File: src/rtl/led_matrix_scan_ctrl.sv
// Column-multiplexed scan controller for a 4x8 LED matrix with a double-buffered
// frame, anti-ghosting blanking and 3-bit brightness PWM.
module led_matrix_scan_ctrl #(
  parameter int unsigned SLOT_CYCLES  = 3000,
  parameter int unsigned BLANK_CYCLES = 24
) (
  input  logic       clk12MHz,
  input  logic       rst_n,
  input  logic       wr_valid,
  output logic       wr_ready,
  input  logic [1:0] wr_col,
  input  logic [7:0] wr_data,
  input  logic       swap_req,
  output logic       swap_pending,
  input  logic [2:0] bright,
  output logic       frame_start,
  output logic [3:0] column_leds,
  output logic [7:0] line_leds
);

  localparam int unsigned DRIVE_CYCLES = SLOT_CYCLES - BLANK_CYCLES;
  localparam int unsigned CW           = $clog2(SLOT_CYCLES) + 1;
  localparam int unsigned PW           = CW + 3;

  typedef enum logic {
    BLANK = 1'b0,
    DRIVE = 1'b1
  } state_t;

  state_t          state, state_nx;
  logic [CW-1:0]   cnt, cnt_nx;
  logic [CW-1:0]   on_cycles, on_cycles_nx;
  logic [1:0]      col, col_nx;
  logic [7:0]      pattern, pattern_nx;
  logic [3:0][7:0] front, back;
  logic [PW-1:0]   on_product;
  logic            boundary;
  logic            wr_accept;
  logic            swap_pending_nx;
  logic [3:0]      column_nx;
  logic [7:0]      line_nx;

  assign on_product = (PW'(bright) + PW'(1)) * PW'(DRIVE_CYCLES);
  assign wr_accept  = wr_valid && wr_ready;

  // Next-state and next-output logic; outputs are registered from these values
  always_comb begin
    state_nx     = state;
    cnt_nx       = cnt + CW'(1);
    col_nx       = col;
    pattern_nx   = pattern;
    on_cycles_nx = on_cycles;
    boundary     = 1'b0;
    case (state)
      BLANK: begin
        if (cnt == CW'(BLANK_CYCLES - 1)) begin
          state_nx     = DRIVE;
          cnt_nx       = '0;
          pattern_nx   = front[col];
          on_cycles_nx = CW'(on_product >> 3);
        end
      end
      DRIVE: begin
        if (cnt == CW'(DRIVE_CYCLES - 1)) begin
          state_nx = BLANK;
          cnt_nx   = '0;
          col_nx   = col + 2'd1;
          boundary = (col == 2'd3);
        end
      end
      default: begin
        state_nx = BLANK;
        cnt_nx   = '0;
      end
    endcase

    swap_pending_nx = swap_pending ? !boundary : swap_req;

    column_nx = (state_nx == DRIVE) ? ~(4'b0001 << col_nx) : 4'b1111;
    line_nx   = ((state_nx == DRIVE) && (cnt_nx < on_cycles_nx)) ? pattern_nx : 8'h00;
  end

  always_ff @(posedge clk12MHz or negedge rst_n) begin
    if (!rst_n) begin
      state        <= BLANK;
      cnt          <= '0;
      col          <= 2'd0;
      pattern      <= 8'h00;
      on_cycles    <= '0;
      swap_pending <= 1'b0;
      wr_ready     <= 1'b1;
      frame_start  <= 1'b0;
      column_leds  <= 4'b1111;
      line_leds    <= 8'h00;
    end else begin
      state        <= state_nx;
      cnt          <= cnt_nx;
      col          <= col_nx;
      pattern      <= pattern_nx;
      on_cycles    <= on_cycles_nx;
      swap_pending <= swap_pending_nx;
      wr_ready     <= !swap_pending_nx;
      frame_start  <= boundary;
      column_leds  <= column_nx;
      line_leds    <= line_nx;
    end
  end

  // Back buffer is written only while no swap is pending, so the copy sees a stable image
  always_ff @(posedge clk12MHz or negedge rst_n) begin
    if (!rst_n) begin
      front <= '0;
      back  <= '0;
    end else begin
      if (wr_accept) begin
        back[wr_col] <= wr_data;
      end
      if (boundary && swap_pending) begin
        front <= back;
      end
    end
  end

endmodule

File: config.mk
export PLATFORM = ihp-sg13g2
export DESIGN_NAME = led_matrix_scan_ctrl
export DESIGN_NICKNAME = d
export VERILOG_FILES = /design/src/rtl/led_matrix_scan_ctrl.sv
export SDC_FILE = /design/constraint.sdc
export NUM_CORES = 1
export LEC_CHECK = 0
export ABC_AREA = 1
export BUFFER_PORTS_ARGS = -buffer_cell sg13g2_buf_2
export CAP_MARGIN = 20
export CORE_ASPECT_RATIO = 0.7
export CORE_MARGIN = 20
export CORE_UTILIZATION = 50
export CTS_BUF_LIST = sg13g2_buf_8
export DETAILED_ROUTE_END_ITERATION = 8
export PLACE_DENSITY = 0.83
export SYNTH_ARGS = -nofsm -noshare
export SYNTH_HDL_FRONTEND = slang
export SYNTH_SLANG_ARGS = --single-unit
File: constraint.sdc
create_clock -name clk12MHz -period 1.8 [get_ports clk12MHz]
set_input_delay 0.18 -clock clk12MHz [delete_from_list [all_inputs] [get_ports clk12MHz]]
set_output_delay 0.18 -clock clk12MHz [all_outputs]
set_load 0.02 [all_outputs]
==> results of run 1 <==
## sequential cells by signal, summed over array words and instances (netlist names), 2 cells and up
signal	flops
pattern	8
line_leds	8
back	32
column_leds	4
on_cycles	13
front	32
cnt	13
col	2
## layout make-up
type,instances,area share
Clock buffer,49,0.106
Clock inverter,12,0.00597
Inverter,60,0.0314
Multi-Input combinational cell,297,0.263
Sequential cell,116,0.520
Timing Repair Buffer,101,0.0743
## cell families after synthesis
logic type	after synthesis	synth area share
compound gates	92	0.0986
buf+inv	74	0.0499
simple gates	174	0.156
flops	116	0.635
mux	24	0.0487
xor+xnor	7	0.0114
## synthesized netlist by cell type, types with 5 or more instances
cell type	number
dfrbpq_1	116
nand2_1	66
nor2_1	57
inv_1	56
o21ai_1	45
a21oi_1	37
mux2_1	24
nor2b_1	16
buf_1	12
nand3_1	12
a221oi_1	8
nor2_2	6
nand2_2	5
nor3_1	5
xnor2_1	5
## critical path, cell delays in order (launching register included)
cell      delay [ns]
dfrbpq_2        0.20
nand3_1         0.09
buf_4           0.10
nor2_2          0.10
inv_2           0.04
nor2_2          0.05
nand3_1         0.13
nor2_2          0.11
inv_2           0.07
nor2_2          0.09
buf_2           0.11
nor2_1          0.05
nor2_1          0.12
a22oi_1         0.13
nand2_2         0.06
nand2_2         0.07
nand2_2         0.05
nand2_2         0.05
nand2_2         0.08
nor2b_1         0.05
## through the flow
step / setup TNS (ns) / hold slack (ns) / total power [mW] / instance area (sq um) / utilization
floorplan: 0 / 0.250 / 3.62 / 8950 / -
global placement: 0 / 0.259 / 3.69 / 9530 / 0.565
detailed placement: -0.415 / 0.269 / 3.70 / 9530 / 0.565
CTS: 0 / 0.0753 / 6.61 / 10800 / 0.641
global route: -1.69 / 0.0677 / 6.79 / 10900 / 0.648
finish: -0.485 / 0.0856 / 6.62 / 10900 / 0.648
## how the worst min path moves through the flow
stage | startpoint | endpoint | cells after the start
floorplan | on_cycles[12] | on_cycles[12] | 2
global placement | on_cycles[12] | on_cycles[12] | 2
detailed placement | on_cycles[12] | on_cycles[12] | 2
CTS | swap_req | wr_ready | 3
global route | swap_req | wr_ready | 3
finish | swap_req | wr_ready | 3
## where the power goes
part / switching, mW / internal [mW]
clock network: 0.937 / 2.01
logic: 0.0850 / 0.0423
registers: 0.0178 / 3.53
total: 1.04 / 5.58
## routing by layer
layer / share of wire / track usage
Metal4: 0.031 / 0.000575
Metal2: 0.53 / 0.169
Metal3: 0.44 / 0.122
Metal5: 0.00012 / 0
## repair_timing
action / in CTS / in global routing
endpoints found under the setup margin: 25 / 29
gates resized for setup: 1 / 17
pin swaps: 5 / 13
setup buffers: 5 / 10
==> results by group, run 1 <==
Placement
  • Dpl cells: 559
  • Final Wtd Congestion: 0.500
  • IO Port Bufs: 31
  • Post-DP HPWL: 11500 um
  • Setup Slack @ Placement: -0.0530 ns

Power and ir drop
  • Peak supply drop: 6.80 mV
  • Static Leak: 452 nW
  • PwrDens: 606 nW/um^2

Worst setup path
  • Reg2Reg Depth: 19
  • R2R Setup Slk: -0.07 ns
  • Worst reg2reg endpoint: line_leds[3]
  • Startpoint Class: register
  • Worst-path maximum fanout: 8
  • WP data arrival: 2.03 ns
  • R2R Path Start: cnt[1]
  • Required time worst endpoint: 1.97 ns
  • CP Class: register to register
  • Crit path launch: cnt[1]
  • Crit. End Element: register
  • CP endpoint: line_leds[3]

Layout
  • Share of layout cells above drive strength 1: 0.192
  • Post-Layout Cell Count: 635
  • Most common cell after layout, fill and taps aside: dfrbpq_1
  • Register area: 5680 sq um
  • Most frequent cells in the layout: dfrbpq_1 (115), inv_1 (67), buf_1 (63)
  • Synth-to-layout area growth: 22.2%
  • # nets final: 642
  • Diode count: 0
  • Area occupied by multi-input gates: 2870 sq um
  • Fillers: 782

Clock network
  • Maximum buffer depth of the clock tree: 3
  • Worst skew pair latency: 0.30 ns
  • Hold Buf Count CTS: 0
  • CTS tree: built
  • Number of buffers created by CTS: 49
  • CTS Root Cell: buf_8
  • H-Tree Depth: 5
  • Clock Pin Slew Worst Setup and Hold Paths: 0.02 ns
  • CTS sink cnt: 116

Detailed routing
  • Initial DRC Count: 231
  • Routed WL: 16900 um
  • Drt first pass iters: 4
  • Final routed DRC violation total: 0
  • Metal3 wirelength from detailed routing: 7460 um
  • Vias per inst: 6.08
  • Wire length per cell: 26.6 um
  • Detailed-routing wirelength on Metal2: 8890 um
  • Via Count: 3861
  • Antenna Nets Post-Route: 0
  • WL Metal4: 515 um

Floorplan
  • Area of the die: 30400 sq um
  • Core Region: 16900 sq um
  • Core Rows: 28
  • Initial Utilization: 0.530
  • Die height: 152 um
  • Die width: 200 um
  • IO Count: 32
  • Tap cells: 0

GRT
  • Total GRT Usage: 0.0718
  • Largest net degree at the start of global routing: 17
  • Initial antenna violation count: 0
  • Grt ovf: 0
  • Global-route wire length before repair: 25700 um
  • Vias in the first global route: 3991

Synthesis
  • #FFs+latches synth: 116
  • Area contributors post-synth: dfrbpq_1 (64%), nand2_1 (5.4%), mux2_1 (4.9%)
  • Sequential area share after synthesis: 0.635
  • Share of Yosys cell area claimed by the top area cell type: 0.635
  • Syn Nets: 504
  • Most area-hungry cell type in the Yosys netlist: dfrbpq_1
  • Synth warn: 1
  • Ys flop type: dfrbpq_1
  • Unique masters post-synth: 25
  • Avg Cell Area, Syn: 18.4 sq um
  • Cells after synthesis: 487
  • Syn Std Cell Area: 8950 sq um

Timing
  • Tightest Pin Transition: 0.419 ns
  • Worst rel slew slack: 0.833
  • FMAX: 0.536 GHz
  • Crit path time final: 1.87 ns
  • Final Hold Fails: 0
  • Final Setup Violations: 8
  • Final WS setup: -0.0654 ns
  • Crit share post-route: 1.04
  • Final Slew Violations: 0
  • Unrepaired setup endpoints after global routing: yes
  • Skew final: 0.00953 ns
  • Max-fanout violation count: 1

Job
  • Max_cap viols: 0

Run status
  • Status: finished, violations left
  • Failing checks: max-fanout violations, negative setup slack

Hold path
  • Min-delay worst type: primary input to register
Note: power is estimated with default switching activity, not from simulation.
==> run 2: changes to the inputs <==
--- a/config.mk
+++ b/config.mk
@@ -5,7 +5,6 @@
 export SDC_FILE = /design/constraint.sdc
 export NUM_CORES = 1
 export LEC_CHECK = 0
-export ABC_AREA = 1
 export BUFFER_PORTS_ARGS = -buffer_cell sg13g2_buf_2
 export CAP_MARGIN = 20
 export CORE_ASPECT_RATIO = 0.7
@@ -13,7 +12,7 @@
 export CORE_UTILIZATION = 50
 export CTS_BUF_LIST = sg13g2_buf_8
 export DETAILED_ROUTE_END_ITERATION = 8
-export PLACE_DENSITY = 0.83
+export PLACE_DENSITY = 0.82
 export SYNTH_ARGS = -nofsm -noshare
 export SYNTH_HDL_FRONTEND = slang
 export SYNTH_SLANG_ARGS = --single-unit
==> results by group, run 2 <==
Run status
  • Status: finished, violations left (unchanged)
  • Failing checks: max-fanout violations (was max-fanout violations, negative setup slack)

Synthesis
  • Area contributors post-synth: dfrbpq_1 (56%), mux2_1 (12%), mux4_1 (3.0%) (was dfrbpq_1 (64%), nand2_1 (5.4%), mux2_1 (4.9%))
  • Avg Cell Area, Syn: 21.1 sq um (was 18.4 sq um)
  • Unique masters post-synth: 38 (was 25)
  • Sequential area share after synthesis: 0.562 (was 0.635)
  • Cells after synthesis: 479 (was 487)
  • Synth warn: 1 (unchanged)
  • Most area-hungry cell type in the Yosys netlist: dfrbpq_1 (unchanged)
  • Ys flop type: dfrbpq_1 (unchanged)
  • Top cells by count, synth: dfrbpq_1 (116), mux2_1 (65), inv_1 (35) (was dfrbpq_1 (116), nand2_1 (66), nor2_1 (57))
  • Share of Yosys cell area claimed by the top area cell type: 0.562 (was 0.635)
  • Top-count cell post-synth: dfrbpq_1 (unchanged)
  • #FFs+latches synth: 116 (unchanged)
  • Syn Std Cell Area: 10100 sq um (was 8950 sq um)
  • Syn Nets: 496 (was 504)

Timing
  • FMAX: 0.556 GHz (was 0.536 GHz)
  • Unrepaired setup endpoints after global routing: yes (unchanged)
  • Final WS setup: 0.00110 ns (was -0.0654 ns)
  • WHS: 0.0946 ns (was 0.0856 ns)
  • Final Slew Violations: 0 (unchanged)
  • Skew final: 0.00940 ns (was 0.00953 ns)
  • Worst rel slew slack: 0.866 (was 0.833)
  • Tightest Pin Transition: 0.335 ns (was 0.419 ns)
  • Final Setup Violations: 0 (was 8)
  • Max-fanout violation count: 1 (unchanged)
  • Crit share post-route: 0.999 (was 1.04)
  • Final Hold Fails: 0 (unchanged)
  • Crit path time final: 1.80 ns (was 1.87 ns)

Job
  • Max_cap viols: 0 (unchanged)

Worst setup path
  • CP Class: register to register (unchanged)
  • R2R Setup Slk: 0.001 ns (was -0.07 ns)
  • Reg2Reg Depth: 10 (was 19)
  • Crit. End Element: register (unchanged)
  • Worst reg2reg endpoint: line_leds[4] (was line_leds[3])
  • R2R Path Start: cnt[7] (was cnt[1])
  • WP data arrival: 1.96 ns (was 2.03 ns)
  • Required time worst endpoint: 1.96 ns (was 1.97 ns)
  • Worst-path maximum fanout: 8 (unchanged)
  • Startpoint Class: register (unchanged)

Floorplan
  • Area of the die: 33400 sq um (was 30400 sq um)
  • Die width: 210 um (was 200 um)
  • Tap cells: 0 (unchanged)
  • Core Rows: 30 (was 28)
  • Initial Utilization: 0.527 (was 0.530)
  • Die height: 159 um (was 152 um)
  • IO Count: 32 (unchanged)
  • Core Region: 19200 sq um (was 16900 sq um)

Layout
  • Area occupied by multi-input gates: 3790 sq um (was 2870 sq um)
  • Synth-to-layout area growth: 17.7% (was 22.2%)
  • Diode count: 0 (unchanged)
  • Util after Layout: 0.620 (was 0.648)
  • Most common cell after layout, fill and taps aside: dfrbpq_1 (unchanged)
  • Post-Layout Cell Count: 619 (was 635)
  • Largest registers: back x32, front x32 (unchanged)
  • Fillers: 885 (was 782)
  • # nets final: 626 (was 642)
  • Most frequent cells in the layout: dfrbpq_1 (109), mux2_1 (65), buf_1 (63) (was dfrbpq_1 (115), inv_1 (67), buf_1 (63))
  • Register area: 5700 sq um (was 5680 sq um)
  • Share of layout cells above drive strength 1: 0.213 (was 0.192)

Detailed routing
  • Drt first pass iters: 4 (unchanged)
  • Via Count: 4230 (was 3861)
  • Final routed DRC violation total: 0 (unchanged)
  • Detailed-routing wirelength on Metal2: 9700 um (was 8890 um)
  • Initial DRC Count: 318 (was 231)
  • Routed WL: 18800 um (was 16900 um)
  • Antenna Nets Post-Route: 0 (unchanged)
  • WL Metal4: 816 um (was 515 um)
  • Wire length per cell: 30.4 um (was 26.6 um)
  • Metal3 wirelength from detailed routing: 8320 um (was 7460 um)
  • Vias per inst: 6.83 (was 6.08)

GRT
  • Initial antenna violation count: 0 (unchanged)
  • Grt ovf: 0 (unchanged)
  • Total GRT Usage: 0.0748 (was 0.0718)
  • Largest net degree at the start of global routing: 17 (unchanged)
  • Vias in the first global route: 4248 (was 3991)
  • Global-route wire length before repair: 29100 um (was 25700 um)

Power and ir drop
  • Pwr Total: 6.64 mW (was 6.62 mW)
  • Static Leak: 555 nW (was 452 nW)
  • Peak supply drop: 7.50 mV (was 6.80 mV)
  • PwrDens: 558 nW/um^2 (was 606 nW/um^2)

Placement
  • Final Wtd Congestion: 0.499 (was 0.500)
  • Dpl cells: 540 (was 559)
  • Setup Slack @ Placement: -0.0923 ns (was -0.0530 ns)
  • Post-DP HPWL: 13100 um (was 11500 um)
  • IO Port Bufs: 31 (unchanged)

Clock network
  • CTS sink cnt: 116 (unchanged)
  • CTS Root Cell: buf_8 (unchanged)
  • Number of buffers created by CTS: 49 (unchanged)
  • H-Tree Depth: 5 (unchanged)
  • CTS tree: built (unchanged)
  • Hold Buf Count CTS: 0 (unchanged)
  • Worst skew pair latency: 0.30 ns (about the same)
  • Clock Pin Slew Worst Setup and Hold Paths: 0.02 ns (about the same)
  • Maximum buffer depth of the clock tree: 3 (unchanged)

Hold path
  • Hold endpoint: on_cycles[2] (was wr_ready)
  • Min-delay worst type: primary input to register (unchanged)
  • Hold Path Depth: 2 (was 3)
  • HP Start: bright[0] (was swap_req)
[run 2: cell types whose count changed after synthesis, sizes merged, moves of 23 or more]
| cell | previous run | this run |
|---|---|---|
| inv | 60 | 35 |
| buf | 14 | 37 |
| o21ai | 45 | 17 |
| mux2 | 24 | 65 |
| nand2 | 71 | 14 |
| nor2 | 63 | 16 |
[run 2: per-stage QoR]
stage | area, sq um | setup TNS, ns
after floorplan | 10100 | 0
after global placement | 10400 | 0
after detailed placement | 10400 | -0.462
after CTS | 11700 | 0
after global routing | 11900 | -0.552
final | 11900 | 0
[run 2: layout make-up]
type                            count  area share
Timing Repair Buffer              116      0.0849
Clock buffer                       49      0.0971
Sequential cell                   116       0.478
Clock inverter                     12     0.00549
Multi-Input combinational cell    291       0.318
Inverter                           35      0.0160
[run 2: worst max path at each step]
stage	end	depth (start not counted)	start
final	line_leds[4]	10	cnt[7]
after global routing	line_leds[3]	10	cnt[8]
after CTS	line_leds[5]	9	state
after global placement	line_leds[3]	9	cnt[2]
after detailed placement	line_leds[5]	9	cnt[8]
after floorplan	line_leds[6]	14	cnt[2]
[run 2: cells by family after synthesis]
logic type,share of synthesized area
flops,0.562
mux,0.147
compound gates,0.0593
simple gates,0.148
xor+xnor,0.0172
buf+inv,0.0669
[run 2: where the power goes]
group | internal [mW] | switching [mW]
Sequential | 3.54 | 0.0239
Combinational | 0.0617 | 0.0843
Clock | 2.01 | 0.920
[run 2: per-layer routing]
layer   GRT usage  share of wire
Metal2      0.182           0.51
Metal4   0.000528          0.043
Metal3      0.123           0.44
Metal5          0              0
[run 2: critical path, cell delays in order, from the launching register on]
cell      delay (ns)
dfrbpq_2        0.21
nor4_2          0.23
and3_2          0.25
nand3_1         0.19
buf_2           0.13
nand3_1         0.06
a22oi_1         0.11
o21ai_1         0.15
buf_4           0.15
a21o_1          0.12
nand3_1         0.08
[run 2: timing repair]
item                       in CTS  in global routing
resized for setup               4                 23
pin swaps                       3                 16
setup endpoints to repair       8                  8
setup buffers                   2                 16
